<file path="src/rtl/spi_master_frame.sv">
// spi_master_frame: mode-0 SPI master sending one DATA_WIDTH frame MSB first and capturing the reply; ports clk_5kHz, rst, start, tx_data, rx_data, busy, done, mosi, miso, sclk, cs; define SPI_MASTER_LOOPBACK_EN to feed registered mosi back into the receiver
module spi_master_frame #(
  parameter int DATA_WIDTH = 8,
  parameter int SCLK_HALF = 2
) (
  input  logic                  clk_5kHz,
  input  logic                  rst,
  input  logic                  start,
  input  logic [DATA_WIDTH-1:0] tx_data,
  output logic [DATA_WIDTH-1:0] rx_data,
  output logic                  busy,
  output logic                  done,
  output logic                  mosi,
  input  logic                  miso,
  output logic                  sclk,
  output logic                  cs
);
  localparam int HW = SCLK_HALF > 1 ? $clog2(SCLK_HALF) : 1;
  localparam int BW = DATA_WIDTH > 1 ? $clog2(DATA_WIDTH) : 1;
  typedef enum logic [2:0] {IDLE, SETUP, HIGH, LOW, FINISH} state_t;
  state_t state, state_n;
  logic [HW-1:0] hc, hc_n;
  logic [BW-1:0] bc, bc_n;
  logic [DATA_WIDTH-1:0] tx_sh, tx_sh_n, tx_shl, rx_sh, rx_sh_n, rx_shl, rx_data_n;
  logic cs_n, sclk_n, mosi_n, busy_n, done_n, rx_in, last_bit;
`ifdef SPI_MASTER_LOOPBACK_EN
  assign rx_in = mosi;
`else
  assign rx_in = miso;
`endif
  assign tx_shl = tx_sh << 1;
  assign rx_shl = (rx_sh << 1) | DATA_WIDTH'(rx_in);
  assign last_bit = bc == BW'(DATA_WIDTH - 1);
  always_ff @(posedge clk_5kHz) begin
    if (rst) begin
      state <= IDLE;
      hc <= '0;
      bc <= '0;
      tx_sh <= '0;
      rx_sh <= '0;
      rx_data <= '0;
      cs <= 1'b1;
      sclk <= 1'b0;
      mosi <= 1'b0;
      busy <= 1'b0;
      done <= 1'b0;
    end else begin
      state <= state_n;
      hc <= hc_n;
      bc <= bc_n;
      tx_sh <= tx_sh_n;
      rx_sh <= rx_sh_n;
      rx_data <= rx_data_n;
      cs <= cs_n;
      sclk <= sclk_n;
      mosi <= mosi_n;
      busy <= busy_n;
      done <= done_n;
    end
  end
  // FINISH is the done cycle; it already has busy=0, so it accepts start exactly like IDLE
  always_comb begin
    state_n = state;
    hc_n = hc == '0 ? HW'(SCLK_HALF - 1) : hc - 1'b1;
    bc_n = bc;
    tx_sh_n = tx_sh;
    rx_sh_n = rx_sh;
    rx_data_n = rx_data;
    cs_n = cs;
    sclk_n = sclk;
    mosi_n = mosi;
    busy_n = busy;
    done_n = 1'b0;
    case (state)
      IDLE, FINISH: begin
        state_n = start ? SETUP : IDLE;
        hc_n = HW'(SCLK_HALF - 1);
        if (start) begin
          tx_sh_n = tx_data;
          bc_n = '0;
          cs_n = 1'b0;
          mosi_n = tx_data[DATA_WIDTH-1];
          busy_n = 1'b1;
        end
      end
      SETUP, HIGH, LOW: begin
        if (hc == '0) begin
          if (state == HIGH) begin
            state_n = LOW;
            sclk_n = 1'b0;
            if (!last_bit) begin
              tx_sh_n = tx_shl;
              mosi_n = tx_shl[DATA_WIDTH-1];
            end
          end else if (state == LOW && last_bit) begin
            state_n = FINISH;
            cs_n = 1'b1;
            mosi_n = 1'b0;
            rx_data_n = rx_sh;
            done_n = 1'b1;
            busy_n = 1'b0;
          end else begin
            state_n = HIGH;
            sclk_n = 1'b1;
            rx_sh_n = rx_shl;
            bc_n = state == LOW ? bc + 1'b1 : bc;
          end
        end
      end
      default: state_n = IDLE;
    endcase
  end
endmodule

</file>
<file path="config.mk">
export PLATFORM = asap7
export DESIGN_NAME = spi_master_frame
export DESIGN_NICKNAME = d
export VERILOG_FILES = /design/src/rtl/spi_master_frame.sv
export SDC_FILE = /design/constraint.sdc
export NUM_CORES = 1
export LEC_CHECK = 0
export BUFFER_PORTS_ARGS = -buffer_cell BUFx2_ASAP7_75t_R
export CAP_MARGIN = 20
export CORE_ASPECT_RATIO = 1.75
export CORE_MARGIN = 2.5
export CORE_UTILIZATION = 45
export CORNER = WC
export DETAILED_ROUTE_END_ITERATION = 12
export GPL_TIMING_DRIVEN = 0
export MAX_ROUTING_LAYER = M5
export PLACE_DENSITY = 0.76
export SKIP_LAST_GASP = 1
export SYNTH_ARGS = -nofsm -noshare
export SYNTH_HDL_FRONTEND = slang
export SYNTH_SLANG_ARGS = --single-unit
export TNS_END_PERCENT = 50
</file>
<file path="constraint.sdc">
# times in ps, capacitances in fF
create_clock -name clk_5kHz -period 1142 [get_ports clk_5kHz]
set_input_delay 114.2 -clock clk_5kHz [delete_from_list [all_inputs] [get_ports clk_5kHz]]
set_output_delay 114.2 -clock clk_5kHz [all_outputs]
set_load 2 [all_outputs]
</file>
* After elaboration in Yosys (flattened, before gate mapping)
Index checks and enable logic that the tools add are counted.
** Word-level totals
- Register bits :: 35
** Operators by class
- $add $sub $neg :: 2
- Equality and inequality tests :: 16
- Multiplexer cells :: 36
- Bitwise gates (word level) :: 5
- Reduce and logical (&&, ||, !) cells :: 13
** Operators with widths (count)
- 7-bit two-way mux :: 4
- 3-bit two-way mux :: 8
- 1-bit two-way mux :: 18
- 2-bit != test, second input constant :: 9
- 5-bit AND reduction :: 3
- 7-bit case mux with 2 select lines :: 1
- 3-bit case mux with 2 select lines :: 2
- 8-bit by 1-bit bitwise OR with 8-bit output :: 1
- 4-bit AND reduction :: 2
- 3-bit by 2-bit == test with 1-bit output, second input constant :: 2
- 3-bit == test, second input constant :: 2
- 3-bit != test, second input constant :: 2
- 1-bit case mux with 2 select lines :: 3
- 6-bit AND reduction :: 1
- 1-bit NOT :: 4
- 4-bit OR reduction :: 1
- 3-bit by 1-bit adder with 3-bit output, second input constant :: 1
- 3-bit by 1-bit == test with 1-bit output, second input constant :: 1
- 3-bit logical NOT :: 1
- 3-bit AND reduction :: 1
- 3-bit OR reduction :: 1
- 2-bit nonzero test :: 1
- 2-bit OR reduction :: 1
- 1-bit logical AND :: 1
- 1-bit subtractor, second input constant :: 1

* Depth between registers and ports, before layout
Gate-level depths: netlist (run 1).
- Depth in word-level cells :: 6
- Depth in mapped cells :: 6
- Gate-level depth less buffers :: 4

* Worst setup path before layout (run 1)
No wires, ideal clock.
- Path kind :: reg2reg
- Start point :: reg bc[0]
- End point :: reg rx_data[6]
- Setup time :: 27.3 ps
- Data arrival time :: 377.3 ps
- Required time :: 1114.7 ps
- Path slack :: 737.4 ps
- Cell stages (with the launch flop) :: 7
- Buffers on the path :: 2
- Cell sequence :: DFFHQNx1 > OR4x2 > OR3x2 > BUFx6f > NAND2x1 > OA211x2 > BUFx3
** On the way
- Longest elaborated chain between the ends :: 3
** RTL lines
- start, declared :: line 23 : logic [BW-1:0] bc, bc_n;
- start signal, assigned :: line 50 : bc <= bc_n;
- 3-bit == test :: line 33 : assign last_bit = bc == BW'(DATA_WIDTH - 1);
- 1-bit logical AND :: line 95 : end else if (state == LOW && last_bit) begin
- 4-bit AND reduction (no line)
- end signal, assigned :: line 53 : rx_data <= rx_data_n;
- end, declared :: line 10 : output logic [DATA_WIDTH-1:0] rx_data,
No other way between the ends.
A chain may end at the register's enable or synchronous reset.

* Final worst setup path (run 1)
Ends and elaborated chain as after synthesis.

==> results.sh, run 1 <==
export IMPL_status="completed"
export IMPL_final_common_cell="BUFx2"
export IMPL_syn_nets=224
export IMPL_rows=36
export IMPL_first_pass_iters=4
export IMPL_worst_ir_drop_vdd_mv=1.76
export IMPL_grt_pass1_wl_microns=781
export IMPL_cts_root_buf="BUFx2"
export IMPL_required_ps=1205
export IMPL_layout_common_cells="BUFx2, DFFHQNx1, INVx1"
export IMPL_postRouteAntennaNets=0
export IMPL_final_core_util_pct=56.4
export IMPL_viasPerCell=5.51
export IMPL_cts_setup_buffers=0
export IMPL_leakagePower_uw=0.404
export IMPL_core_sq_um=55.6
export IMPL_ys_types=26
export IMPL_period_needed_ps=432
export IMPL_final_max_slew_violation_count=0
export IMPL_n_antenna_cell=0
export IMPL_wl_m3_microns=244
export IMPL_cts_tree="built"
export IMPL_yosysSeqAreaShare_pct=39.0
export IMPL_maxCapViolCount=0
export IMPL_dp_slack_ps=716
export IMPL_relSlewSlack_pct=62.8
export IMPL_first_iter_violations=15
export IMPL_wl_m2_microns=170
export IMPL_dieHeight_microns=15.1
export IMPL_startpoint_type="flip-flop"
export IMPL_design_area_sq_um=31.4
export IMPL_post_dp_hpwl_microns=370
export IMPL_drc=0
export IMPL_nets=254
export IMPL_finalClockSkew_ps=9.85
export IMPL_syn_to_final_growth_pct=19.9
export IMPL_gp_routability_congestion=0.511
export IMPL_finalCritPeriodShare_pct=37.8
export IMPL_start_util_pct=47.0
export IMPL_wl_per_cell_microns=1.50
export IMPL_post_cts_resize_count=0
export IMPL_dr_max_layer_used="M5"
export IMPL_grt_ovfl_total=0
export IMPL_clock_fmax_ghz=2.31
export IMPL_worst_slew_pin_slew_ps=119
export IMPL_syn_avg_cell_area_sq_um=0.123
export IMPL_dr_wl_m4_microns=34
export IMPL_path_max_fanout=10
export IMPL_vias=1736
export IMPL_whs_ps=57.3
export IMPL_netlist_area_leader_share_pct=39.0
export IMPL_numCtsBuffers=5
export IMPL_die_area_sq_um=162
export IMPL_drive_above_1_share_pct=46.9
export IMPL_synth_seq_cells=35
export IMPL_setup_violations=0
export IMPL_hold_buffers=0
export IMPL_cts_path_max_buffers=2
export IMPL_synth_cells=212
export IMPL_yosys_warnings=1
export IMPL_grt_max_degree=13
export IMPL_clk_latency_ps=81
export IMPL_hold_path_class="input pin to flip-flop"
export IMPL_clk_pin_slew_ps=55
export IMPL_wirelength_microns=471
export IMPL_p_per_area_nw_per_um2=2530
export IMPL_port_buffers=23
export IMPL_cts_max_level=2
export IMPL_hold_viol=0
export IMPL_finalWorstSetupSlack_ps=710
export IMPL_rsz0062_at_grt="no"
export IMPL_first_global_vias=1734
export IMPL_placed_cell_area_sq_um=29.9
export IMPL_dieWidth_microns=10.8
export IMPL_path_class="flip-flop to flip-flop"
export IMPL_yosysTopAreaCell="DFFHQNx1"
export IMPL_netlist_area_sq_um=26.2
export IMPL_end_kind="flip-flop"
export IMPL_tns_ps=0
export IMPL_ios=25
export IMPL_yosys_top_cells_area="DFFHQNx1, OA211x2, NAND2x1"
export IMPL_cp_data_arrival_time_ps=495
export IMPL_grt_usage_pct=4.83
export IMPL_clock_sinks=35
[per-layer routing]
| metal | track usage (%) | up-vias |
|---|---|---|
| M5 | 1.49 | 0 |
| M4 | 1.91 | 15 |
| M2 | 6.51 | 929 |
| M1 | - | 748 |
| M3 | 8.03 | 44 |
| M7 | - | - |
| M6 | - | 0 |
[Yosys cell counts]
master and count:
AND2x2 5, AND3x1 11, AND4x1 3, AO21x1 2
AO31x2 1, AOI211x1 2, AOI21x1 3, BUFx2 24
BUFx3 8, BUFx6f 2, DFFHQNx1 35, INVx1 33
INVx2 1, NAND2x1 21, NAND3x1 4, NOR2x1 2
NOR3x1 1, OA211x2 26, OA21x2 11, OA31x2 2
OAI21x1 2, OR2x2 1, OR3x1 4, OR3x2 1
OR4x1 6, OR4x2 1
[flip-flops by register name, indices dropped and copies added, names as in the netlist]
register and cells:
rx_sh 8, state 3, busy 1, bc 3, rx_data 8, sclk 1
hc 1, tx_sh 7, mosi 1, cs 1, done 1
[metrics by stage]
stage               power (uW)  std cells
floorplan                 47.7        212
global placement          50.0        307
finish                    79.3        315
detailed placement        50.1        307
global route              81.4        315
CTS                       79.5        315
[path summary, 6_finish.rpt]
path | startpoint | end | slack, ps | depth (start not counted)
worst min-delay path | rst | bc[0] | 57 | 2
worst max-delay path | bc[0] | rx_data[6] | 710 | 6
worst max register to register | bc[0] | rx_data[6] | 710 | 6
worst min register to register | bc[2] | bc[2] | 98 | 1
[power by group]
group	internal [uW]	switching (uW)	total, uW
combinational	8.18	7.70	16.2
clock	20.1	10.2	30.3
sequential	31.6	1.09	32.8
total	59.9	19.0	79.3
[logic make-up (layout without fill, tap and decap cells)]
group,after synthesis,count (layout),synth area share [%]
buffers and inverters,68,99,16.2
and+or+nand+nor,60,60,22.1
AOI/OAI and AO/OA,49,49,22.7
DFF,35,35,39.0
[final cells by class]
cell class | count | area, sq um
clock buffers | 8 | 1.44
multi-input cells | 109 | 11.7
flip-flops and latches | 35 | 10.2
fillers | 342 | 24.2
inverters | 34 | 1.50
plain buffers | 34 | 2.74
repair buffers | 23 | 1.68
well taps | 72 | 2.10
[critical path, cell delays in order, from the launching register on]
cell and delay (ps):
DFFHQNx1 119, OR4x2 96, OR3x2 78, BUFx6f 41, NAND2x1 16, OA211x2 41
BUFx3 24
Note: power is estimated with default switching activity, not from simulation.
==> inputs of run 2 (changes only) <==
--- a/config.mk
+++ b/config.mk
@@ -14,7 +14,7 @@
 export DETAILED_ROUTE_END_ITERATION = 12
 export GPL_TIMING_DRIVEN = 0
 export MAX_ROUTING_LAYER = M5
-export PLACE_DENSITY = 0.76
+export PLACE_DENSITY = 0.78
 export SKIP_LAST_GASP = 1
 export SYNTH_ARGS = -nofsm -noshare
 export SYNTH_HDL_FRONTEND = slang
==> constraint.sdc (replaced) <==
# times in ps, capacitances in fF
create_clock -name clk_5kHz -period 390 [get_ports clk_5kHz]
set_input_delay 39 -clock clk_5kHz [delete_from_list [all_inputs] [get_ports clk_5kHz]]
set_output_delay 39 -clock clk_5kHz [all_outputs]
set_load 2 [all_outputs]
==> run 2 against run 1 <==
Register-to-register slack got worse by 710 ps. Power up 150%. Critical path depth unchanged. Final cell count up 1.9%. Via count grew 0.92%. Worst hold slack got worse by 53 ps. Sequential share of layout area is 0.12 points lower. Combinational power rose to 3.0 times the previous value. Setup slack worse by 710 ps. Critical endpoint is now mosi. Largest power group unchanged.
==> results.sh, run 2 (synthesis results as in run 1) <==
export IMPL_final_common_cell="BUFx2"
export IMPL_leakagePower_uw=0.402
export IMPL_dieHeight_microns=15.1
export IMPL_grtUsagem3_pct=8.28
export IMPL_top_usage_layer="M3"
export IMPL_dp_slack_ps=-33.4
export IMPL_layout_common_cells="BUFx2, DFFHQNx1, INVx1"
export IMPL_worst_slew_pin_slew_ps=94.5
export IMPL_finalClockSkew_ps=8.60
export IMPL_worstReg2RegEnd="mosi"
export IMPL_p_seq_share_pct=49.3
export IMPL_clk_latency_ps=80
export IMPL_path_max_fanout=10
export IMPL_syn_to_final_growth_pct=20.4
export IMPL_status="completed"
export IMPL_maxCapViolCount=0
export IMPL_power_total_uw=194
export IMPL_numCtsBuffers=5
export IMPL_reg_top3="rx_data: 8 flops, rx_sh: 8 flops, tx_sh: 7 flops"
export IMPL_first_iter_violations=38
export IMPL_wl_per_cell_microns=1.48
export IMPL_drive_above_1_share_pct=49.8
export IMPL_drc=0
export IMPL_grt_usage_pct=4.81
export IMPL_core_sq_um=55.6
export IMPL_path_class="flip-flop to flip-flop"
export IMPL_rrSetupSlack_ps=2
export IMPL_ios=25
export IMPL_p_per_area_nw_per_um2=6170
export IMPL_switchingPower_uw=55.9
export IMPL_worst_ir_drop_vdd_mv=3.52
export IMPL_finalCritPeriodShare_pct=99.4
export IMPL_cts_max_level=2
export IMPL_cts_path_max_buffers=2
export IMPL_cts_root_buf="BUFx2"
export IMPL_swShare_pct=28.8
export IMPL_die_area_sq_um=162
export IMPL_postRouteAntennaNets=0
export IMPL_r2r_start="state[0]"
export IMPL_n_antenna_cell=0
export IMPL_hold_path_class="input pin to flip-flop"
export IMPL_tns_ps=0
export IMPL_rsz0062_at_grt="yes"
export IMPL_final_max_slew_violation_count=0
export IMPL_rows=36
export IMPL_critPathCapture="mosi"
export IMPL_finalWorstSetupSlack_ps=2.33
export IMPL_clk_pin_slew_ps=54
export IMPL_wirelength_microns=474
export IMPL_dieWidth_microns=10.8
export IMPL_r2r_cells=6
export IMPL_p_int_uw=138
export IMPL_setup_violations=0
export IMPL_port_buffers=23
export IMPL_grt_ovfl_total=0
export IMPL_required_ps=449
export IMPL_startpoint="state[0]"
export IMPL_start_util_pct=47.0
export IMPL_final_core_util_pct=56.6
export IMPL_grt_pass1_wl_microns=772
export IMPL_clock_sinks=35
export IMPL_first_pass_iters=2
export IMPL_grt_use_m2_pct=6.36
export IMPL_post_dp_hpwl_microns=375
export IMPL_nets=260
export IMPL_clockPowerShare_pct=26.1
export IMPL_viasPerCell=5.46
export IMPL_startpoint_type="flip-flop"
export IMPL_gp_routability_congestion=0.513
export IMPL_cts_tree="built"
export IMPL_end_kind="flip-flop"
export IMPL_period_needed_ps=388
export IMPL_hold_viol=0
export IMPL_cp_data_arrival_time_ps=447
export IMPL_relSlewSlack_pct=70.5
export IMPL_p_comb_share_pct=24.6
export IMPL_grt_util_m4_pct=1.81
export IMPL_vias=1752
export IMPL_first_global_vias=1723
export IMPL_clock_fmax_ghz=2.58
export IMPL_grt_max_degree=13
-- run 2: changes by cell type in the layout (fill, tap and decap cells not counted), moves of 2 or more --
cell     previous run  this run
BUFx24              2         0
BUFx2              52        57
NAND2x2             0         2
NAND2x1            21        19
-- run 2: cell type report --
| class | instances | area [sq um] |
|---|---|---|
| flip-flops and latches | 35 | 10.2 |
| clock inverters | 2 | 0.175 |
| repair buffers | 29 | 2.19 |
| inverters | 34 | 1.50 |
| fillers | 309 | 24.1 |
| multi-input cells | 109 | 12.0 |
| plain buffers | 34 | 2.74 |
| clock buffers | 6 | 0.569 |
| well taps | 72 | 2.10 |
-- run 2: critical path, cell delays in order, from the launching register on --
cell and delay [ps]:
DFFHQNx1 96, BUFx2 61, AND3x1 66, AO21x1 45
AO31x2 37, OA211x2 37, BUFx2 25
-- run 2: metal layers --
| metal | part of all wire [%] | wire, microns |
|---|---|---|
| M7 | 0 | 0 |
| M6 | 0 | 0 |
| M5 | 3.6 | 17 |
| M4 | 8.0 | 38 |
| M3 | 54 | 256 |
| M2 | 34 | 161 |
-- run 2: what timing repair did --
item | CTS | global route
endpoints found under the hold margin | 5 | 0
endpoints found under the setup margin | 17 | 8
resized for setup | 1 | 3
pin swaps | 1 | 1
setup buffers | 4 | 0
hold buffers | 2 | 0
-- run 2: power groups by stage --
stage               Combinational [uW]  Clock (uW)  Sequential, uW
floorplan                         39.9           0            99.0
global placement                  46.3           0            99.4
detailed placement                46.7           0            99.4
CTS                               47.6        51.6            95.8
global route                      50.3        54.4            96.2
finish                            47.9        50.7            95.8
-- run 2: per-stage QoR --
| step | hold slack (ps) | area, sq um | cells |
|---|---|---|---|
| CTS | 4.38 | 31.3 | 321 |
| floorplan | 59.2 | 26.2 | 212 |
| global route | 3.98 | 31.5 | 321 |
| global placement | 76.6 | 29.9 | 307 |
| finish | 4.63 | 31.5 | 321 |
| detailed placement | 77.9 | 29.9 | 307 |
-- run 2: worst min path at each step --
stage                     startpoint  slack [ps]  cells after the start        to
final                            rst           5                      3     bc[0]
after global routing             rst           4                      3     bc[0]
after CTS                        rst           4                      3     bc[0]
after detailed placement         rst          78                      2     bc[0]
after global placement           rst          77                      2     bc[1]
after floorplan           tx_data[1]          59                      2  tx_sh[1]
==> inputs of run 3 (changes only) <==
--- a/config.mk
+++ b/config.mk
@@ -5,6 +5,8 @@
 export SDC_FILE = /design/constraint.sdc
 export NUM_CORES = 1
 export LEC_CHECK = 0
+export ABC_AREA = 1
+export ABC_CLOCK_PERIOD_IN_PS = 390
 export BUFFER_PORTS_ARGS = -buffer_cell BUFx2_ASAP7_75t_R
 export CAP_MARGIN = 20
 export CORE_ASPECT_RATIO = 1.75
==> run 3 against run 2 <==
Non-clock buffer count fell by 22. Core utilization fell by 0.85 points. Global-route usage down 0.085 points. Largest power group unchanged. Highest routed layer unchanged.
==> results.sh, run 3 <==
export IMPL_start_util_pct=47.3
export IMPL_end_kind="flip-flop"
export IMPL_startpoint_type="flip-flop"
export IMPL_grt_max_degree=12
export IMPL_instances_no_fill=331
export IMPL_dr_wl_m4_microns=29
export IMPL_synthArstFlopShare_pct=0
export IMPL_cts_path_max_buffers=2
export IMPL_p_comb_share_pct=29.8
export IMPL_ys_top_cells_by_count="DFFHQNx1, INVx1, AOI21x1, OAI21x1, NAND3x1"
export IMPL_clockPowerShare_pct=29.6
export IMPL_syn_avg_cell_area_sq_um=0.133
export IMPL_yosys_top_cells_area="DFFHQNx1, AOI21x1, NAND3x1"
export IMPL_n_antenna_cell=0
export IMPL_postRouteAntennaNets=0
export IMPL_post_dp_hpwl_microns=387
export IMPL_yosys_warnings=1
export IMPL_clk_pin_slew_ps=56
export IMPL_port_buffers=23
export IMPL_yosysSeqAreaShare_pct=34.8
export IMPL_rsz0062_at_grt="no"
export IMPL_cp_data_arrival_time_ps=432
export IMPL_switchingPower_uw=76.6
export IMPL_required_ps=448
export IMPL_nets=266
export IMPL_hold_path_class="input pin to flip-flop"
export IMPL_place_inst=319
export IMPL_finalCritPeriodShare_pct=95.7
export IMPL_reg_top3="rx_data: 8 flops, rx_sh: 8 flops, tx_sh: 7 flops"
export IMPL_path_class="flip-flop to flip-flop"
export IMPL_gp_routability_congestion=0.487
export IMPL_grt_ovfl_total=0
export IMPL_path_cells="BUFx6f > NOR2x1 > NAND2x2 > NOR2x2 > NAND2x2 > BUFx6f > OA21x2"
export IMPL_worst_ir_drop_vdd_mv=2.20
export IMPL_syn_to_final_growth_pct=17.9
export IMPL_p_int_uw=158
export IMPL_drive_above_1_share_pct=30.2
export IMPL_cts_tree="built"
export IMPL_p_seq_share_pct=40.6
export IMPL_drc=0
export IMPL_wl_per_cell_microns=1.43
export IMPL_core_sq_um=62.1
export IMPL_final_max_slew_violation_count=0
export IMPL_p_per_area_nw_per_um2=6800
export IMPL_dieWidth_microns=11.1
export IMPL_grt_pass1_wl_microns=815
export IMPL_vias=1813
export IMPL_first_global_vias=1834
export IMPL_nFillCells=349
export IMPL_wl_m3_microns=256
export IMPL_wirelength_microns=474
export IMPL_synth_cells=220
export IMPL_wl_m2_microns=167
export IMPL_syn_nets=232
export IMPL_relSlewSlack_pct=67.9
export IMPL_swShare_pct=32.6
export IMPL_clk_latency_ps=81
export IMPL_period_needed_ps=373
export IMPL_path_max_fanout=10
export IMPL_clock_sinks=35
export IMPL_leakagePower_uw=0.403
export IMPL_tns_ps=0
export IMPL_final_common_cell="BUFx2"
export IMPL_dominantRegCellSynth="DFFHQNx1"
export IMPL_viasPerCell=5.48
export IMPL_finalClockSkew_ps=9.07
export IMPL_layout_common_cells="BUFx2, DFFHQNx1, INVx1"
export IMPL_rows=38
export IMPL_numCtsBuffers=5
export IMPL_die_area_sq_um=174
export IMPL_synth_seq_cells=35
export IMPL_first_pass_iters=2
export IMPL_status="completed"
export IMPL_setup_violations=0
export IMPL_dieHeight_microns=15.7
export IMPL_grt_usage_pct=4.72
export IMPL_maxCapViolCount=0
export IMPL_yosysMostFrequentCell="DFFHQNx1"
export IMPL_worst_slew_pin_slew_ps=103
export IMPL_ys_types=28
export IMPL_clock_fmax_ghz=2.68
export IMPL_slowest_delay_ps=90
export IMPL_ios=25
export IMPL_netlist_area_sq_um=29.4
export IMPL_cts_root_buf="BUFx2"
export IMPL_first_iter_violations=48
export IMPL_cts_max_level=2
export IMPL_yosysTopAreaCell="DFFHQNx1"
export IMPL_crit_path_top_delay_cell="DFFHQNx1"
export IMPL_post_cts_resize_count=0
export IMPL_hold_viol=0
export IMPL_netlist_area_leader_share_pct=34.8
-- run 3: cell types whose count changed after synthesis, moves of 7 or more --
cell	before	now
NOR2x1	2	11
AOI21x1	3	30
OA211x2	26	0
BUFx2	24	4
NAND3x1	4	19
AND3x1	11	0
BUFx3	8	1
OAI21x1	2	22
-- run 3: power groups by stage --
stage,Sequential (uW),Combinational (uW),Clock (uW)
2_1_floorplan,99.3,60.3,0
3_3_place_gp,99.7,69.0,0
3_5_place_dp,99.8,69.5,0
4_1_cts,95.6,70.8,70.3
5_1_grt,95.9,74.1,73.3
6_report,95.6,70.1,69.5
-- run 3: path summary, 6_finish.rpt --
| kind | start | to | slack (ps) | cells after the start |
|---|---|---|---|---|
| worst max-delay path | state[0] | rx_data[7] | 17 | 7 |
| worst min-delay path | start | bc[2] | 11 | 4 |
| worst max register to register | state[0] | rx_data[7] | 17 | 7 |
| worst min register to register | sclk | sclk | 77 | 1 |
-- run 3: critical path, delay by kind of cell, from the launching register on --
family / cells / cell delay (ps)
and+or+nand+nor: 4 / 137
AOI/OAI and AO/OA: 1 / 33
buffers and inverters: 2 / 86
DFF: 1 / 90
-- run 3: cell families (layout without fill, tap and decap cells) --
group / after synthesis / after routing / share of synthesized area [%]
compound gates: 72 / 72 / 27.4
simple gates: 61 / 61 / 25.5
buf+inv: 51 / 86 / 11.8
flops: 35 / 35 / 34.8
xor+xnor: 1 / 1 / 0.546
-- run 3: layout make-up --
type                            instances  area (sq um)  area share [%]
Sequential cell                        35          10.2            29.5
Multi-Input combinational cell        134          15.7            45.3
Clock buffer                            8          1.08            3.12
Inverter                               37          1.75            5.05
Tap cell                               76          2.22            6.40
Timing Repair Buffer                   27          1.97            5.69
Buffer                                 14          1.72            4.97
-- run 3: stage by stage --
stage                     worst slack, ps  hold WS (ps)  total power [uW]  util (%)  cell area, sq um
after CTS                            15.4          9.52               237      55.8              34.6
final                                16.6          11.2               235      55.8              34.6
after global placement               3.57          76.4               169      53.6              33.2
after floorplan                      31.4          55.7               160         -              29.3
after detailed placement             1.43          78.3               169      53.6              33.2
after global routing                 1.35          6.48               243      55.8              34.6
-- run 3: timing repair --
item	in CTS	in global routing
setup buffers	2	0
endpoints found under the hold margin	2	0
setup endpoints to repair	9	0
hold buffers	2	0
-- run 3: metal layers --
| metal | part of all wire, % | vias to the layer above | GRT usage, % |
|---|---|---|---|
| M1 | - | 772 | - |
| M2 | 35 | 969 | 6.33 |
| M3 | 54 | 52 | 8.05 |
| M4 | 6.1 | 20 | 1.69 |
| M5 | 4.4 | 0 | 1.44 |
| M6 | 0 | 0 | - |
| M7 | 0 | - | - |
